`src/rtl/drive_pkg.sv`:
```
// drive_pkg: shared encodings for drive_ctrl and its manual/semi-auto/auto requesters.
package drive_pkg;
    typedef enum logic [1:0] {
        ST_OFF          = 2'b00,
        ST_NOT_STARTING = 2'b01,
        ST_STARTING     = 2'b11,
        ST_MOVING       = 2'b10
    } drive_state_t;
    typedef enum logic [1:0] {
        MODE_MAN  = 2'b00,
        MODE_SEMI = 2'b01,
        MODE_AUTO = 2'b10,
        MODE_RSVD = 2'b11
    } drive_mode_t;
    typedef enum logic [1:0] {PWR_OFF, PWR_ON, WAIT_REL, WAIT_OFF} pwr_state_t;
    localparam int MV_FWD = 3;
    localparam int MV_BWD = 2;
    localparam int MV_L   = 1;
    localparam int MV_R   = 0;
    function automatic logic [1:0] map_mode(input logic [1:0] m);
        return m == MODE_RSVD ? MODE_MAN : m;
    endfunction
endpackage

```
`src/rtl/hold_counter.sv`:
```
// hold_counter: saturating press/idle counter; hit flags the cycle whose count reaches limit.
module hold_counter #(
    parameter int W = 32
) (
    input  logic         clk,
    input  logic         rst,
    input  logic         clr,
    input  logic         inc,
    input  logic [W-1:0] limit,
    output logic         hit
);
    logic [W-1:0] cnt;
    assign hit = inc && (cnt + 1'b1 >= limit);
    always_ff @(posedge clk) begin
        if (rst || clr) cnt <= '0;
        else if (inc && cnt < limit) cnt <= cnt + 1'b1;
    end
endmodule

```
`src/rtl/drive_ctrl.sv`:
```
// drive_ctrl: power sequencing, requester arbitration and actuator gating for a drive.
// Define DRIVE_CTRL_IDLE_OFF_EN to power off after IDLE_CYC idle cycles in NOT_STARTING.
module drive_ctrl
    import drive_pkg::*;
#(
    parameter int PWR_ON_CYC  = 100_000_000,
    parameter int PWR_OFF_CYC = 300_000_000,
    parameter int IDLE_CYC    = 1_000_000_000
) (
    input  logic       clk,
    input  logic       rst,
    input  logic       power_btn,
    input  logic [1:0] mode_sel,
    input  logic [1:0] man_state_next,
    input  logic [1:0] semi_state_next,
    input  logic [1:0] auto_state_next,
    input  logic       man_stall,
    input  logic [3:0] man_move,
    input  logic [3:0] semi_move,
    input  logic [3:0] auto_move,
    output logic       power_on,
    output logic [1:0] state_cur,
    output logic [1:0] mode_cur,
    output logic [2:0] grant,
    output logic       move_fwd,
    output logic       move_bwd,
    output logic       turn_l,
    output logic       turn_r
);
    pwr_state_t st, st_nx;
    logic [1:0] state_nx, mode_nx, gnext;
    logic [3:0] gmove, mv, mv_nx;
    logic       btn_hit, btn_clr, idle_hit, stop;

    assign power_on = st == WAIT_REL || st == PWR_ON;
    assign grant    = power_on ? 3'b001 << mode_cur : 3'b000;
    assign gnext    = mode_cur == MODE_AUTO ? auto_state_next : mode_cur == MODE_SEMI ? semi_state_next : man_state_next;
    assign gmove    = mode_cur == MODE_AUTO ? auto_move : mode_cur == MODE_SEMI ? semi_move : man_move;
    assign stop     = power_on && (gnext == ST_OFF || (man_stall && mode_cur == MODE_MAN) || idle_hit);
    // Held at zero while waiting for release so one long press cannot toggle power twice.
    assign btn_clr  = !power_btn || st_nx != st || st == WAIT_REL || st == WAIT_OFF;

    hold_counter #(.W(32)) u_btn (
        .clk  (clk),
        .rst  (rst),
        .clr  (btn_clr),
        .inc  (power_btn),
        .limit(st == PWR_OFF ? 32'(PWR_ON_CYC) : 32'(PWR_OFF_CYC)),
        .hit  (btn_hit)
    );

`ifdef DRIVE_CTRL_IDLE_OFF_EN
    logic idle_inc;
    assign idle_inc = st == PWR_ON && state_cur == ST_NOT_STARTING && gnext == ST_NOT_STARTING && gmove == 4'b0000;
    hold_counter #(.W(32)) u_idle (
        .clk  (clk),
        .rst  (rst),
        .clr  (!idle_inc),
        .inc  (idle_inc),
        .limit(32'(IDLE_CYC)),
        .hit  (idle_hit)
    );
`else
    // A negative idle budget is not a valid configuration, so this is constant 0.
    assign idle_hit = IDLE_CYC < 0;
`endif

    always_comb begin
        st_nx    = st;
        state_nx = state_cur;
        mode_nx  = mode_cur;
        mv_nx    = 4'b0000;
        case (st)
            PWR_OFF: if (btn_hit) begin
                st_nx    = WAIT_REL;
                state_nx = ST_NOT_STARTING;
                mode_nx  = map_mode(mode_sel);
            end
            WAIT_OFF: if (!power_btn) st_nx = PWR_OFF;
            default: if ((st == PWR_ON && btn_hit) || stop) begin
                st_nx    = WAIT_OFF;
                state_nx = ST_OFF;
            end else begin
                if (st == WAIT_REL && !power_btn) st_nx = PWR_ON;
                state_nx = gnext;
                if (state_cur == ST_NOT_STARTING && mode_sel != MODE_RSVD) mode_nx = mode_sel;
                mv_nx = mode_nx != mode_cur ? 4'b0000 :
                        {gmove[MV_FWD], gmove[MV_BWD], gmove[MV_L] & ~gmove[MV_R], gmove[MV_R] & ~gmove[MV_L]};
            end
        endcase
    end

    always_ff @(posedge clk) begin
        if (rst) begin
            st        <= PWR_OFF;
            state_cur <= ST_OFF;
            mode_cur  <= MODE_MAN;
            mv        <= 4'b0000;
        end else begin
            st        <= st_nx;
            state_cur <= state_nx;
            mode_cur  <= mode_nx;
            mv        <= mv_nx;
        end
    end

    assign move_fwd = mv[MV_FWD] && state_cur == ST_MOVING;
    assign move_bwd = mv[MV_BWD] && state_cur == ST_MOVING;
    assign turn_l   = mv[MV_L];
    assign turn_r   = mv[MV_R];
endmodule

```
`config.mk`:
```
export PLATFORM = asap7
export DESIGN_NAME = drive_ctrl
export DESIGN_NICKNAME = d
export VERILOG_FILES = /design/src/rtl/drive_pkg.sv /design/src/rtl/hold_counter.sv /design/src/rtl/drive_ctrl.sv
export SDC_FILE = /design/constraint.sdc
export NUM_CORES = 1
export LEC_CHECK = 0
export CORE_UTILIZATION = 54
export CORNER = BC
export DETAILED_ROUTE_END_ITERATION = 10
export DONT_BUFFER_PORTS = 1
export PLACE_DENSITY_LB_ADDON = 0.25
export SYNTH_ARGS = -nofsm -noshare
export SYNTH_HDL_FRONTEND = slang
export SYNTH_SLANG_ARGS = --single-unit
export TNS_END_PERCENT = 100
```
`constraint.sdc`:
```
# times in ps, capacitances in fF
create_clock -name clk -period 375 [get_ports clk]
set_clock_uncertainty 15 [all_clocks]
set_input_delay 93.75 -clock clk [delete_from_list [all_inputs] [get_ports clk]]
set_output_delay 93.75 -clock clk [all_outputs]
set_load 0.5 [all_outputs]
```
`asap7_excerpts/config.mk`:
```
# Some lines of asap7/config.mk
# The design's config.mk overrides what is set with ?=.
export DONT_USE_CELLS          = *x1p*_ASAP7* *xp*_ASAP7*
export DONT_USE_CELLS          += SDF* ICG*
export IO_PLACER_H             ?= M4
export IO_PLACER_V             ?= M5
export MIN_ROUTING_LAYER       ?= M2
export MIN_CLK_ROUTING_LAYER   ?= M4
export MAX_ROUTING_LAYER       ?= M7
```
`asap7_excerpts/tech.lef`:
```
# Some lines of asap7/lef/asap7_tech_1x_201209.lef
LAYER M1
  TYPE ROUTING ;
  DIRECTION VERTICAL ;
  PITCH 0.036 ;
  WIDTH 0.018 ;
END M1
LAYER M2
  TYPE ROUTING ;
  DIRECTION HORIZONTAL ;
  WIDTH 0.018 ;
  PITCH 0.045 0.036 ;
END M2
LAYER M3
  TYPE ROUTING ;
  DIRECTION VERTICAL ;
  PITCH 0.036 ;
  WIDTH 0.018 ;
END M3
LAYER M4
  TYPE ROUTING ;
  DIRECTION HORIZONTAL ;
  PITCH 0.048 ;
  WIDTH 0.024 ;
END M4
LAYER M5
  TYPE ROUTING ;
  DIRECTION VERTICAL ;
  PITCH 0.048 ;
  WIDTH 0.024 ;
END M5
LAYER M6
  TYPE ROUTING ;
  DIRECTION HORIZONTAL ;
  PITCH 0.064 ;
  WIDTH 0.032 ;
END M6
LAYER M7
  TYPE ROUTING ;
  DIRECTION VERTICAL ;
  PITCH 0.064 ;
  WIDTH 0.032 ;
  TYPE ROUTING ;
  DIRECTION VERTICAL ;
END M7
# Some lines of asap7/lef/asap7sc7p5t_28_R_1x_220121a.lef
SITE asap7sc7p5t
  CLASS CORE ;
  SIZE 0.054 BY 0.270 ;
END asap7sc7p5t
```
`asap7_excerpts/setRC.tcl`:
```
# Some lines of asap7/setRC.tcl
# Resistance in kohm and capacitance in fF, per um of wire. Final timing uses extracted values instead.
set_layer_rc -layer M2 -resistance 4.62311E-02 -capacitance 1.84542E-01
set_layer_rc -layer M3 -resistance 3.63251E-02 -capacitance 1.53955E-01
set_layer_rc -layer M4 -resistance 2.03083E-02 -capacitance 1.89434E-01
set_layer_rc -layer M5 -resistance 1.93005E-02 -capacitance 1.71593E-01
set_layer_rc -layer M6 -resistance 1.18619E-02 -capacitance 1.76146E-01
set_layer_rc -layer M7 -resistance 1.25311E-02 -capacitance 1.47030E-01
set_wire_rc -signal -resistance 3.23151E-02 -capacitance 1.73323E-01
set_wire_rc -clock -resistance 5.13971E-02 -capacitance 1.44549E-01
```
`asap7_excerpts/cells.lib`:
```
/* An excerpt, not the whole library; the values are those that the flow read. It holds, for a
   selection of cell families, the type with the most total area after synthesis of run 1. It also
   covers part of the worst setup path after synthesis of run 1. Some of that path's arcs have their
   delay table, with only the index points near the path's slews and loads. Units and nominal
   conditions, the same in each file, are given once. Everything else is left out. */
/* asap7/lib/NLDM/asap7sc7p5t_AO_RVT_FF_nldm_211120.lib.gz */
library (asap7sc7p5t_AO_RVT_FF_nldm_211120) {
  delay_model : table_lookup;
  capacitive_load_unit (1,ff);
  leakage_power_unit : "1pW";
  time_unit : "1ps";
  voltage_unit : "1V";
  nom_temperature : 0;
  nom_voltage : 0.77;
  operating_conditions (PVT_0P77V_0C) {
    process : 1;
    temperature : 0;
    voltage : 0.77;
  }
  cell (AO21x1_ASAP7_75t_R) {
    area : 0.08748;
    leakage_power () {
      value : 82.0151;
    }
    pin (Y) {
      direction : output;
      function : "(A1 * A2) + (B)";
    }
    pin (A1) {
      direction : input;
      capacitance : 0.620008;
    }
    pin (A2) {
      direction : input;
      capacitance : 0.634173;
    }
    pin (B) {
      direction : input;
      capacitance : 0.634463;
    }
  }
}
/* asap7/lib/NLDM/asap7sc7p5t_INVBUF_RVT_FF_nldm_220122.lib.gz */
library (asap7sc7p5t_INVBUF_RVT_FF_nldm_211120) {
  lu_table_template (delay_template_7x7_x1) {
    variable_1 : input_net_transition;
    variable_2 : total_output_net_capacitance;
  }
  cell (BUFx6f_ASAP7_75t_R) {
    area : 0.1458;
    pin (Y) {
      direction : output;
      function : "A";
      timing () {
        related_pin : "A";
        timing_sense : positive_unate;
        timing_type : combinational;
        cell_fall (delay_template_7x7_x1) {
          index_1 ("10, 20");
          index_2 ("5.76, 11.52");
          values ( \
            "14.9841, 17.745", \
            "18.0847, 20.795" \
          );
        }
      }
    }
    pin (A) {
      direction : input;
      capacitance : 1.33316;
    }
  }
}
/* asap7/lib/NLDM/asap7sc7p5t_OA_RVT_FF_nldm_211120.lib.gz */
library (asap7sc7p5t_OA_RVT_FF_nldm_211120) {
  lu_table_template (delay_template_7x7_x1) {
    variable_1 : input_net_transition;
    variable_2 : total_output_net_capacitance;
  }
  cell (OA211x2_ASAP7_75t_R) {
    area : 0.11664;
    leakage_power () {
      value : 109.87;
    }
    pin (Y) {
      direction : output;
      function : "(A1 * B * C) + (A2 * B * C)";
    }
    pin (A1) {
      direction : input;
      capacitance : 0.541166;
    }
    pin (A2) {
      direction : input;
      capacitance : 0.570419;
    }
    pin (B) {
      direction : input;
      capacitance : 0.437017;
    }
    pin (C) {
      direction : input;
      capacitance : 0.447261;
    }
  }
  cell (OA21x2_ASAP7_75t_R) {
    area : 0.10206;
    pin (Y) {
      direction : output;
      function : "(A1 * B) + (A2 * B)";
      timing () {
        related_pin : "A2";
        timing_sense : positive_unate;
        timing_type : combinational;
        cell_fall (delay_template_7x7_x1) {
          index_1 ("5, 10, 20, 40");
          index_2 ("5.76, 11.52, 23.04");
          values ( \
            "23.4994, 30.7403, 44.3639", \
            "24.8418, 32.0861, 45.7278", \
            "27.8441, 35.063, 48.6815", \
            "32.736, 40.0696, 53.6931" \
          );
        }
      }
    }
    pin (A1) {
      direction : input;
      capacitance : 0.618357;
    }
    pin (A2) {
      direction : input;
      capacitance : 0.64849;
    }
    pin (B) {
      direction : input;
      capacitance : 0.636321;
    }
  }
}
/* asap7/lib/NLDM/asap7sc7p5t_SIMPLE_RVT_FF_nldm_211120.lib.gz */
library (asap7sc7p5t_SIMPLE_RVT_FF_nldm_250407) {
  lu_table_template (delay_template_7x7) {
    variable_1 : input_net_transition;
    variable_2 : total_output_net_capacitance;
  }
  cell (AND2x2_ASAP7_75t_R) {
    area : 0.08748;
    cell_leakage_power : 91.3895;
    leakage_power () {
      value : 91.3895;
    }
    pin (Y) {
      direction : output;
      function : "(A * B)";
    }
    pin (A) {
      direction : input;
      capacitance : 0.565527;
    }
    pin (B) {
      direction : input;
      capacitance : 0.577011;
    }
  }
  cell (AND5x2_ASAP7_75t_R) {
    area : 0.2916;
    pin (Y) {
      direction : output;
      function : "(A * B * C * D * E)";
      timing () {
        related_pin : "D";
        timing_sense : positive_unate;
        timing_type : combinational;
        cell_fall (delay_template_7x7) {
          index_1 ("10, 20");
          index_2 ("5.76, 11.52");
          values ( \
            "27.2811, 34.463", \
            "30.6529, 37.8463" \
          );
        }
      }
    }
    pin (A) {
      direction : input;
      capacitance : 1.08663;
    }
    pin (B) {
      direction : input;
      capacitance : 1.0386;
    }
    pin (C) {
      direction : input;
      capacitance : 1.07039;
    }
    pin (D) {
      direction : input;
      capacitance : 1.03709;
    }
    pin (E) {
      direction : input;
      capacitance : 1.02537;
    }
  }
  cell (OR3x1_ASAP7_75t_R) {
    area : 0.08748;
    cell_leakage_power : 72.8067;
    leakage_power () {
      value : 72.8067;
    }
    pin (Y) {
      direction : output;
      function : "(A) + (B) + (C)";
    }
    pin (A) {
      direction : input;
      capacitance : 0.653695;
    }
    pin (B) {
      direction : input;
      capacitance : 0.613187;
    }
    pin (C) {
      direction : input;
      capacitance : 0.646268;
    }
  }
  cell (OR4x1_ASAP7_75t_R) {
    area : 0.10206;
    pin (Y) {
      direction : output;
      function : "(A) + (B) + (C) + (D)";
      timing () {
        related_pin : "D";
        timing_sense : positive_unate;
        timing_type : combinational;
        cell_fall (delay_template_7x7) {
          index_1 ("10, 20, 40");
          index_2 ("1.44, 2.88");
          values ( \
            "29.148, 33.85", \
            "30.6621, 35.3639", \
            "33.0999, 37.8695" \
          );
        }
      }
    }
    pin (A) {
      direction : input;
      capacitance : 0.65693;
    }
    pin (B) {
      direction : input;
      capacitance : 0.613645;
    }
    pin (C) {
      direction : input;
      capacitance : 0.612334;
    }
    pin (D) {
      direction : input;
      capacitance : 0.630443;
    }
  }
  cell (OR4x2_ASAP7_75t_R) {
    area : 0.11664;
    pin (Y) {
      direction : output;
      function : "(A) + (B) + (C) + (D)";
      timing () {
        related_pin : "A";
        timing_sense : positive_unate;
        timing_type : combinational;
        cell_fall (delay_template_7x7) {
          index_1 ("20, 40");
          index_2 ("2.88, 5.76, 11.52");
          values ( \
            "34.8224, 40.0703, 48.6542", \
            "40.4556, 45.665, 54.2559" \
          );
        }
      }
    }
    pin (A) {
      direction : input;
      capacitance : 0.656953;
    }
    pin (B) {
      direction : input;
      capacitance : 0.61397;
    }
    pin (C) {
      direction : input;
      capacitance : 0.611683;
    }
    pin (D) {
      direction : input;
      capacitance : 0.629715;
    }
  }
}
/* asap7/lib/NLDM/asap7sc7p5t_SEQ_RVT_FF_nldm_220123.lib */
library (asap7sc7p5t_SEQ_RVT_FF_nldm_220123) {
  lu_table_template (delay_template_7x7) {
    variable_1 : input_net_transition;
    variable_2 : total_output_net_capacitance;
  }
  cell (DFFHQNx1_ASAP7_75t_R) {
    area : 0.2916;
    leakage_power () {
      value : 150.698;
    }
    pin (QN) {
      direction : output;
      function : "IQN";
      timing () {
        related_pin : "CLK";
        timing_sense : non_unate;
        timing_type : rising_edge;
        cell_fall (delay_template_7x7) {
          index_1 ("5, 10");
          index_2 ("2.88, 5.76");
          values ( \
            "41.5655, 50.4255", \
            "43.095, 51.954" \
          );
        }
      }
    }
    pin (CLK) {
      direction : input;
      capacitance : 0.52201;
    }
    pin (D) {
      direction : input;
      capacitance : 0.62135;
    }
    ff (IQN,IQNN) {
      clocked_on : "CLK";
      next_state : "!D";
    }
  }
}
```
# --- Word-level counts from Yosys, hierarchy flattened ---
# Cells that the tools add are included.
# W data, S select, Z words.
word_totals:
  inputBits: 24
  wordCells: 72
  out_inout_bits: 12
  reg_bits: 42
op_classes:
  n_lt_le_gt_ge: 2
  shift: 1
  bitwise: 5
  muxes: 21
  n_reduce_logical: 24
  n_addsub: 1
  eq_ne: 13
op_table:
  columns: ["operator", "count"]
  rows:
  - ["$add A32 B1 Y32 const B", 1]
  - ["$ge A32 B29 Y1", 1]
  - ["$lt A32 B29 Y1", 1]
  - ["$mux W29", 1]
  - ["$mux W2", 14]
  - ["$pmux W2 S2", 3]
  - ["$eq A2 B2 Y1 const B", 5]
  - ["$logic_and A1 B1 Y1", 9]
  - ["$mux W4", 2]
  - ["$logic_or A1 B1 Y1", 7]
  - ["$eq A2 B1 Y1 const B", 3]
  - ["$logic_not A2 Y1", 3]
  - ["$ne A2 B2 Y1 const B", 3]
  - ["$reduce_or A5 Y1", 1]
  - ["$ne A2 B2 Y1", 2]
  - ["$mux W3", 1]
  - ["$not A1 Y1", 3]
  - ["$reduce_and A3 Y1", 1]
  - ["$shl A1 B2 Y3 const A", 1]
  - ["$and A1 B1 Y1", 2]
  - ["$reduce_and A2 Y1", 1]
  - ["$reduce_or A2 Y1", 1]
  - ["$logic_not A1 Y1", 1]

# --- Longest topological paths before layout ---
# Gate-level depths: netlist of run 1.
depth:
  word_depth: 14
  ltp_mapped: 12
  ltp_nobuf: 9

# --- By module ---
# A second synthesis of run 1 with hierarchy kept.
hier_totals:
  cells_unflattened: 579
  area_unflattened_um2: 67.593
modules_own_cells:
  columns: ["mod", "cells_per_inst", "seq_area_each_um2", "area_each_um2", "instances"]
  rows:
  - ["hold_counter", 452, 9.331, 53.421, 1]
  - ["drive_ctrl", 127, 2.916, 14.172, 1]

# --- Least setup slack after synthesis of run 1 ---
# OpenSTA, ideal clock, no wires.
synth_path:
  kind: "flip-flop to flip-flop"
  from: "register u_btn.cnt[0]"
  to: "register u_btn.cnt[23]"
  synth_period_minus_slack_ps: 355.6
  required_ps: 349.9
  stages_incl_launch_ff: 11
  arrival_ps: 330.5
  slack_ps: 19.4
  path_cell_list: "DFFHQNx1 -> OR4x2 -> OR4x2 -> OA21x2 -> OR4x1 -> OR5x1 -> OR4x1 -> OA21x2 -> AND5x2 -> BUFx6f -> OA211x2"
synth_between:
  elab_chain_len: 12
  word_cells_on_any_way: 15
synth_rtl:
  columns: ["element", "line_no", "source"]
  rows:
  - ["start, declared", "hold_counter.sv:12", "logic [W-1:0] cnt;"]
  - ["start signal, assigned", "hold_counter.sv:16", "else if (inc && cnt < limit) cnt <= cnt + 1'b1;"]
  - ["$add A32 B1 Y32", "hold_counter.sv:13, hold_counter.sv:16", null]
  - ["$ge A32 B29 Y1", "hold_counter.sv:13", "assign hit = inc && (cnt + 1'b1 >= limit);"]
  - ["$logic_and A1 B1 Y1", "hold_counter.sv:13", null]
  - ["$logic_and A1 B1 Y1", "drive_ctrl.sv:80", "default: if ((st == PWR_ON && btn_hit) || stop) begin"]
  - ["$logic_or A1 B1 Y1", "drive_ctrl.sv:80", null]
  - ["$mux W2", "drive_ctrl.sv:80", null]
  - ["$pmux W2 S2", "drive_ctrl.sv:73", "case (st)"]
  - ["$ne A2 B2 Y1", "drive_ctrl.sv:41", "assign btn_clr = !power_btn || st_nx != st || st == WAIT_REL || st == WAIT_OFF;"]
  - ["$logic_or A1 B1 Y1 (3 in series)", "drive_ctrl.sv:41", null]
  - ["$logic_or A1 B1 Y1", "hold_counter.sv:15", "if (rst || clr) cnt <= '0;"]
# Parallel ways exist; a longest one is shown, timed or not.
# A chain may end at the register's enable or synchronous reset.

# --- Worst setup path in the final report of run 1 ---
layout_path:
  from: "register u_btn.cnt[4]"
  to: "register u_btn.cnt[21]"
# Same word-level chain as after synthesis.

# --- The excerpt's cells in the synthesized netlist of run 1 ---
synth_cells_by_type:
  columns: ["cell_type", "count", "total_area_um2"]
  rows:
  - ["DFFHQNx1", 42, 12.247]
  - ["OA211x2", 26, 3.033]
  - ["AND2x2", 34, 2.974]
  - ["OR3x1", 29, 2.537]
  - ["AO21x1", 28, 2.449]
  - ["OR4x1", 22, 2.245]
  - ["OA21x2", 15, 1.531]
  - ["OR4x2", 6, 0.700]
  - ["BUFx6f", 3, 0.437]
  - ["AND5x2", 1, 0.292]
  - ["types not in the excerpt (29)", 198, 19.581]
  - ["all cells", 404, 48.027]

# --- Slew, load and delay along the worst setup path after synthesis of run 1 ---
# OpenSTA, ideal clock, no wires.
synth_path_start:
  kind: "flip-flop to flip-flop"
  launch_clock_arrival_ps: 0.0
synth_path_arcs:
  columns: ["cell_type", "pins", "edge_in_out", "input_slew_ps", "load_fF", "cell_delay_ps"]
  rows:
  - ["DFFHQNx1", "CLK to QN", "rise to fall", 0.0, 3.62, 42.3]
  - ["OR4x2", "A to Y", "fall to fall", 28.2, 4.08, 39.3]
  - ["OR4x2", "B to Y", "fall to fall", 19.1, 5.41, 40.6]
  - ["OA21x2", "A1 to Y", "fall to fall", 22.4, 1.71, 21.2]
  - ["OR4x1", "C to Y", "fall to fall", 9.0, 0.56, 25.1]
  - ["OR5x1", "E to Y", "fall to fall", 9.1, 0.63, 31.8]
  - ["OR4x1", "D to Y", "fall to fall", 10.8, 2.62, 33.1]
  - ["OA21x2", "A2 to Y", "fall to fall", 19.4, 6.05, 28.0]
  - ["AND5x2", "D to Y", "fall to fall", 19.3, 3.59, 27.7]
  - ["BUFx6f", "A to Y", "fall to fall", 13.5, 6.07, 16.2]
  - ["OA211x2", "B to Y", "fall to fall", 8.7, 0.62, 25.1]
synth_capture:
  arrival_ps: 330.5
  required_ps: 349.9
  slack_ps: 19.4

==> results of run 1 <==
## layout by cell type, fill, tap and decap left out
cell type  instances
AND2x2            34
AND3x1            26
AND4x1             3
AND5x2             1
AO211x2            2
AO21x1            28
AO221x1            2
AO221x2            1
AO32x1             1
AOI211x1           1
AOI21x1            3
AOI22x1            1
BUFx12             2
BUFx2              5
BUFx3             26
BUFx6f             1
DFFHQNx1          42
INVx1             31
MAJx2              1
NAND2x1           24
NAND3x1            2
NOR2x1            18
NOR3x1             5
OA211x2           26
OA21x2            15
OA22x2             1
OA31x2             1
OA33x2             2
OAI21x1           14
OAI22x1            3
OR2x2              8
OR2x4              6
OR3x1             29
OR3x2              2
OR4x1             22
OR4x2              6
OR5x1              5
XNOR2x2            8
XOR2x2             7
## where the power goes
part	leakage (nW)	switching (mW)	internal (mW)
combinational	29.0	0.184	0.166
sequential	6.92	0.0183	0.195
clock	0.674	0.0555	0.0543
total	36.6	0.258	0.416
## state kept, by name, indices dropped and copies added (netlist names)
signal,count
u_btn.cnt,32
mv,4
mode_cur,2
st,2
state_cur,2
## cell families after synthesis
family,Yosys count,share of synthesized area
XOR/XNOR,15,0.0501
adder cells (fa/ha/maj),1,0.00273
flip-flops,42,0.255
AO/OA/AOI/OAI,101,0.238
AND/OR/NAND/NOR,191,0.381
buffers and inverters,54,0.0726
## layer usage
metal / share of wire / wire length [µm] / global-route usage / vias up
M2: 0.37 / 346 / 0.193 / 1937
M5: 0.038 / 36 / 0.0258 / 0
M1: - / - / - / 1473
M6: 0 / 0 / 0 / 0
M4: 0.093 / 87 / 0.0144 / 38
M7: 0 / 0 / 0 / -
M3: 0.50 / 469 / 0.182 / 242
## layout make-up
type / count / area, µm² / area share
Clock buffer: 7 / 0.831 / 0.0163
Tap cell: 68 / 1.98 / 0.0388
Sequential cell: 42 / 12.2 / 0.240
Multi-Input combinational cell: 308 / 32.3 / 0.632
Timing Repair Buffer: 27 / 2.42 / 0.0473
Inverter: 31 / 1.36 / 0.0265
## worst max-delay path, cell delays in order, from the launching register on
cell and delay (ps):
DFFHQNx1 47, OR4x2 42, OR4x2 43, OA21x2 22
OR4x1 26, OR5x1 34, OR4x1 34, OA21x2 22
AND5x2 34, BUFx3 26, AND2x2 17
## path summary, 6_finish.rpt
check                from            end  slack [ps]  cells past startpoint
max          u_btn.cnt[4]  u_btn.cnt[21]          10                     10
min                   rst          st[1]          32                      1
max reg2reg  u_btn.cnt[4]  u_btn.cnt[21]          10                     10
min reg2reg  u_btn.cnt[4]   u_btn.cnt[4]          35                      2
## metrics by stage
step,utilization,hold slack [ps]
5_1_grt,0.593,30.0
6_report,0.593,32.0
4_1_cts,0.593,31.3
3_3_place_gp,0.583,31.4
2_1_floorplan,-,30.8
3_5_place_dp,0.583,33.2
==> results.json, run 1 <==
{
  "syn-cell-area_um2": 48.0,
  "synth_commonest_cells": "DFFHQNx1, AND2x2, INVx1",
  "final_max_slew_viol_count": 0,
  "ys_types": 39,
  "nets": 439,
  "grt.overflow.total": 0,
  "dp.cells": 476,
  "syn_to_final_growth_pct": 6.47,
  "hold_path_class": "input pin to register",
  "antenna_left": 0,
  "cts_max_path_buffers": 2,
  "grt_max_degree": 17,
  "cts_setup_buffers": 0,
  "grt_setup_unrepaired": "no",
  "clk_latency_ps": 41,
  "min_period_ps": 365,
  "io_buffers": 0,
  "ioPinCount": 36,
  "setup-violations-final": 0,
  "drt_wl_total_um": 939,
  "wire_per_inst_um": 1.94,
  "die_area_um2": 131,
  "setup_tns_ps": 0,
  "hpwl_um": 740,
  "cp.required_ps": 401,
  "async_reset_ff_frac": 0,
  "fillers": 485,
  "synth_most_common_cell": "DFFHQNx1",
  "drcViolationCount": 0,
  "cp-start-kind": "register",
  "synth.area.top_cells": "DFFHQNx1, OA211x2, AND2x2, OR3x1, AO21x1",
  "synth_warnings": 1,
  "postPlaceCellArea_um2": 50.3,
  "syn-instance-count": 404,
  "cts_sinks": 42,
  "cts_tree": "built",
  "fp-row-count": 34,
  "endpoint_kind": "register",
  "holdBufCountCts": 0,
  "drive_above_1_share": 0.373,
  "synthDominantCellAreaShare": 0.255,
  "vdd_drop_max_mv": 3.96,
  "seq_area_frac_synth": 0.255,
  "num_vias": 3690,
  "fp.dieH_um": 11.4,
  "worst_slack_ps": 10.2,
  "antennaDiodeCount": 0,
  "ys_seq_elements": 42,
  "gp_congestion": 0.554,
  "crit_type": "register to register",
  "clkTransAtPathRegs_ps": 29,
  "slew_headroom": 0.813,
  "grt_pass1_wl_mm": 1.53,
  "fmax_ghz": 2.74,
  "synth_largest_area_cell": "DFFHQNx1",
  "avgViaCountPerCell": 7.64,
  "leakagePower_nw": 36.6,
  "initial_core_util": 0.557,
  "syn_area_per_cell_um2": 0.119,
  "numCtsBuffers": 5,
  "path_max_fanout": 16,
  "synth_ff_type": "DFFHQNx1",
  "drtIter0Drc": 96,
  "track_usage": 0.0859,
  "cts_resized": 0,
  "instances_no_fill": 483,
  "drt-pass1-iter-count": 4,
  "core_area_um2": 86.3,
  "cap_violations": 0,
  "place_worst_setup_slack_ps": 10.6,
  "finalCritPeriodShare": 0.973,
  "critPathArrivalTime_ps": 391,
  "grt_pass1_vias": 3373,
  "worstMarginPinSlew_ps": 59.9,
  "hold_viol_final": 0,
  "syn-num-nets": 428,
  "power.density_mw_per_mm2": 13200,
  "cts-root-buf": "BUFx2",
  "outcome": "completed",
  "fin_area_um2": 51.1,
  "p_total_mw": 0.673,
  "cts_max_level": 2,
  "die_x_um": 11.4
}
No activity file was read; power rests on OpenSTA's default activity.
==> run 2: changes to the inputs <==
Clock period 375 ps to 300 ps, I/O delays scaled along.
==> run 2 against run 1 <==
Compared with the run above:
- the flow now finishes with violations (setup timing)
- power grew 38%
- routed wire length grew 9.5%
- sequential power grew 26%
- combinational power rose by 40%
- hold slack got worse by 21 ps
- critical path depth unchanged
- first-iteration DRC count increased by 42%
==> results.json, run 2 (synthesized netlist as in run 1, its figures left out) <==
{
  "syn_to_final_growth_pct": 21.5,
  "fp-row-count": 34,
  "layout_common_cells": "BUFx3, DFFHQNx1, INVx1, AND2x2",
  "drtIter0Drc": 136,
  "avgViaCountPerCell": 7.28,
  "outcome": "finished, violations left",
  "drt_wl_total_mm": 1.03,
  "cp-start-kind": "register",
  "largest_register_ffs": 32,
  "fillers": 471,
  "drt-pass1-iter-count": 3,
  "min_period_ps": 328,
  "vdd_drop_max_mv": 5.01,
  "cts_max_path_buffers": 2,
  "cts-root-buf": "BUFx2",
  "grt_pass1_vias": 3674,
  "core_area_um2": 86.3,
  "initial_core_util": 0.557,
  "grt.overflow.total": 0,
  "grt_pass1_wl_mm": 1.63,
  "clk_latency_ps": 42,
  "cp.required_ps": 325,
  "place_worst_setup_slack_ps": -38.1,
  "setup_tns_ps": -842,
  "holdBufCountCts": 0,
  "hold_viol_final": 0,
  "postPlaceCellArea_um2": 55.7,
  "io_buffers": 0,
  "gp_congestion": 0.554,
  "antenna_left": 0,
  "hpwl_um": 787,
  "violations": "setup timing",
  "crit_type": "register to register",
  "antennaDiodeCount": 0,
  "path_max_fanout": 6,
  "ff_latch_area_um2": 12.2,
  "wire_per_inst_um": 1.85,
  "worstMarginPinSlew_ps": 59.4,
  "num_vias": 4039,
  "worst_path_max_delay_cell": "DFFHQNx1",
  "fmax_ghz": 3.05,
  "reg_top3": "u_btn.cnt: 32 flops, mv: 4 flops",
  "critPathArrivalTime_ps": 353,
  "slew_headroom": 0.814,
  "cts_max_level": 2,
  "layout_commonest_cell": "BUFx3",
  "drcViolationCount": 0,
  "cap_violations": 0,
  "grt_max_degree": 15,
  "track_usage": 0.0914,
  "path_common_cell": "OR4x1",
  "cpLargestDelayFamily": "simple AND/OR/NAND/NOR gates",
  "die_x_um": 11.4,
  "endpoint_kind": "register",
  "multiInputGateArea_um2": 32.9,
  "fp.dieH_um": 11.4,
  "nets": 510,
  "top_register": "u_btn.cnt",
  "leakagePower_nw": 47.9,
  "final_max_slew_viol_count": 0,
  "cts_sinks": 42,
  "cts_tree": "built",
  "numCtsBuffers": 5,
  "max_stage_delay_ps": 44,
  "hold_path_class": "input pin to register",
  "power.density_mw_per_mm2": 16000,
  "crit_chain": "OR4x2, OR4x2, OA21x2, OR4x1, OR5x1, OR4x1, BUFx3, OA211x2, OR4x1, OA211x2",
  "worst_slack_ps": -28.1,
  "critPathBufInv": 1,
  "clkTransAtPathRegs_ps": 31,
  "fin_area_um2": 58.3,
  "drive_above_1_share": 0.472,
  "die_area_um2": 131,
  "ioPinCount": 36,
  "grt_setup_unrepaired": "yes",
  "setup-violations-final": 40,
  "finalCritPeriodShare": 1.09
}
run 2: changes by cell type in the layout (fill, tap and decap cells not counted), moves of 2 or more:
cell	before	now
BUFx3	26	92
AND2x2	34	29
AND2x4	0	5
BUFx6f	1	4
BUFx4f	0	2
OR4x1	22	20
OR4x2	6	8
run 2: final cells by class:
class	instances	share of cell area
multi-input combinational	309	0.563
sequential	42	0.210
timing repair buffer	97	0.150
tap	68	0.0340
inverter	31	0.0232
clock buffer	8	0.0197
run 2: power breakdown:
part           total, mW  internal [mW]  switching, mW
Combinational      0.489          0.247          0.241
Sequential         0.269          0.244         0.0244
Clock              0.174         0.0977         0.0763
Total              0.931          0.589          0.342
run 2: final timing paths:
check / end / slack (ps) / from / cells past startpoint
worst max-delay path: mode_cur[1] / -28 / u_btn.cnt[5] / 10
worst min-delay path: st[1] / 11 / rst / 1
worst max register to register: mode_cur[1] / -28 / u_btn.cnt[5] / 10
worst min register to register: u_btn.cnt[27] / 42 / u_btn.cnt[27] / 2
run 2: what timing repair did:
| item | in CTS | in global routing |
|---|---|---|
| resized for setup | 3 | 10 |
| gates cloned | 0 | 2 |
| pin swaps | 8 | 4 |
| setup buffers | 3 | 6 |
| setup endpoints to repair | 41 | 44 |
run 2: metrics by stage:
step	total power, mW	hold slack, ps	util	instances
6_report	0.931	11.2	0.676	555
4_1_cts	0.923	11.2	0.663	547
2_1_floorplan	0.670	30.8	-	404
5_1_grt	0.959	9.55	0.676	555
3_5_place_dp	0.756	32.2	0.645	536
3_3_place_gp	0.751	31.5	0.645	536
run 2: per-layer routing:
| layer | wire length, µm | vias up | part of all wire | GRT usage |
|---|---|---|---|---|
| M5 | 31 | 0 | 0.030 | 0.0218 |
| M2 | 384 | 2141 | 0.37 | 0.211 |
| M4 | 99 | 32 | 0.096 | 0.0183 |
| M7 | 0 | - | 0 | 0 |
| M6 | 0 | 0 | 0 | 0 |
| M3 | 514 | 246 | 0.50 | 0.191 |
| M1 | - | 1620 | - | - |
==> run 3: changes to the inputs <==
Settings changed: CORE_ASPECT_RATIO set to 1.75.
==> run 3 against run 2 <==
Compared with the run above:
- the flow still finishes with violations (setup timing)
- sequential power rose by 1%
- flip-flop and latch count is the same
- core utilization is 2.3 points higher
- cell count increased by 5.4%
- non-clock buffer count increased by 9
- maximum frequency is 1.8% lower
- clock power decreased by 6%
- first-iteration DRC count shrank 47%
==> results.json, run 3 (synthesized netlist as in run 1, its figures left out) <==
{
  "outcome": "finished, violations left",
  "violations": "setup timing",
  "dp.cells": 567,
  "ff_latch_area_um2": 12.3,
  "fp.dieH_um": 14.5,
  "reg_top3": "u_btn.cnt: 32 flops, mv: 4 flops",
  "drcViolationCount": 0,
  "grt_pass1_wl_mm": 1.75,
  "p_total_mw": 0.943,
  "wire_per_inst_um": 1.93,
  "cpLargestDelayFamily": "simple AND/OR/NAND/NOR gates",
  "fp-row-count": 45,
  "layout_commonest_cell": "BUFx3",
  "drtIter0Drc": 72,
  "numCtsBuffers": 5,
  "track_usage": 0.102,
  "core_area_um2": 85.9,
  "holdBufCountCts": 0,
  "io_buffers": 0,
  "cap_violations": 0,
  "critPathArrivalTime_ps": 361,
  "dr_wl_m3_um": 693,
  "clkTransAtPathRegs_ps": 20,
  "finalCritPeriodShare": 1.11,
  "grt_pass1_vias": 3985,
  "grt_setup_unrepaired": "yes",
  "place_worst_setup_slack_ps": -40.1,
  "setup_tns_ps": -999,
  "clk_latency_ps": 43,
  "multiInputGateArea_um2": 33.0,
  "path_max_fanout": 7,
  "wl_m4_um": 79,
  "num_vias": 4146,
  "hpwl_um": 922,
  "antennaDiodeCount": 0,
  "cp.required_ps": 327,
  "worstMarginPinSlew_ps": 63.4,
  "ioPinCount": 36,
  "cts-root-buf": "BUFx4",
  "die_area_um2": 132,
  "worst_path_max_delay_cell": "DFFHQNx1",
  "drt-pass1-iter-count": 4,
  "power.density_mw_per_mm2": 15700,
  "leakagePower_nw": 49.6,
  "cts_sinks": 42,
  "cp-start-kind": "register",
  "gp_congestion": 0.593,
  "initial_core_util": 0.559,
  "wl_m2_um": 311,
  "final_max_slew_viol_count": 0,
  "fmax_ghz": 2.99,
  "drive_above_1_share": 0.491,
  "instances_no_fill": 585,
  "grt.overflow.total": 0,
  "setup-violations-final": 41,
  "endpoint_kind": "register",
  "antenna_left": 0,
  "nets": 518,
  "layout_common_cells": "BUFx3, DFFHQNx1, INVx1, OR3x1, AO21x1",
  "avgViaCountPerCell": 7.09,
  "fillers": 478,
  "cts_max_path_buffers": 2,
  "critPathBufInv": 2,
  "grt_max_degree": 14,
  "slew_headroom": 0.802,
  "max_stage_delay_ps": 41,
  "crit_chain": "OR4x2, BUFx6f, OR5x1, OA21x2, OR4x1, OR5x1, OR4x1, OA21x2, AND5x2, BUFx6f, OA211x2",
  "min_period_ps": 334,
  "cts_tree": "built",
  "syn_to_final_growth_pct": 25.3,
  "hold_viol_final": 0,
  "die_x_um": 9.13,
  "largest_register_ffs": 32,
  "worst_slack_ps": -34.1,
  "hold_path_class": "input pin to register",
  "cts_max_level": 2,
  "top_register": "u_btn.cnt",
  "vdd_drop_max_mv": 5.99,
  "drt_wl_total_mm": 1.13,
  "final_util": 0.700,
  "crit_type": "register to register"
}
[run 3: changes by cell type in the layout (fill, tap and decap cells not counted), sizes merged]
cell,before,now
BUF,105,113
AND5,2,1
INV,31,32
[run 3: metrics by stage]
stage               cell area [µm²]  hold WS, ps
global route                   60.2         8.55
detailed placement             57.2         38.7
finish                         60.2         9.22
CTS                            59.4         9.38
floorplan                      48.2         30.8
global placement               57.2         38.5
[run 3: final cells by class]
type	instances	area share
Tap cell	90	0.0436
Timing Repair Buffer	106	0.163
Inverter	31	0.0225
Clock buffer	7	0.0170
Sequential cell	42	0.204
Multi-Input combinational cell	308	0.549
Clock inverter	1	0.00121
[run 3: where the power goes]
part           internal (mW)  switching, mW
sequential             0.244         0.0287
combinational          0.263          0.243
clock                 0.0903         0.0742
total                  0.598          0.345
[run 3: repair_timing]
item                       4_1_cts  5_1_grt
setup endpoints to repair       41       41
setup buffers                    5        4
pin swaps                        3       14
gates cloned                     0        1
resized for setup               15       11
[run 3: worst reg2reg max path: stages (launching register included)]
cell      delay (ps)
DFFHQNx1          41
OR4x2             38
BUFx6f            17
OR5x1             32
OA21x2            19
OR4x1             27
OR5x1             28
OR4x1             27
OA21x2            20
AND5x2            22
BUFx6f            19
OA211x2           29
[run 3: metal layers]
layer / up-vias / GRT usage / part of all wire
M1: 1632 / - / -
M2: 2234 / 0.146 / 0.28
M3: 236 / 0.277 / 0.61
M4: 44 / 0.0263 / 0.070
M5: 0 / 0.0295 / 0.037
M6: 0 / 0 / 0
M7: - / 0 / 0
[run 3: worst paths after layout]
check                      from            end  slack, ps  cells after the start
setup / recovery   u_btn.cnt[9]  u_btn.cnt[18]        -34                     11
hold / removal              rst          st[1]          9                      1
setup reg to reg   u_btn.cnt[9]  u_btn.cnt[18]        -34                     11
hold reg to reg   u_btn.cnt[17]  u_btn.cnt[17]         41                      2
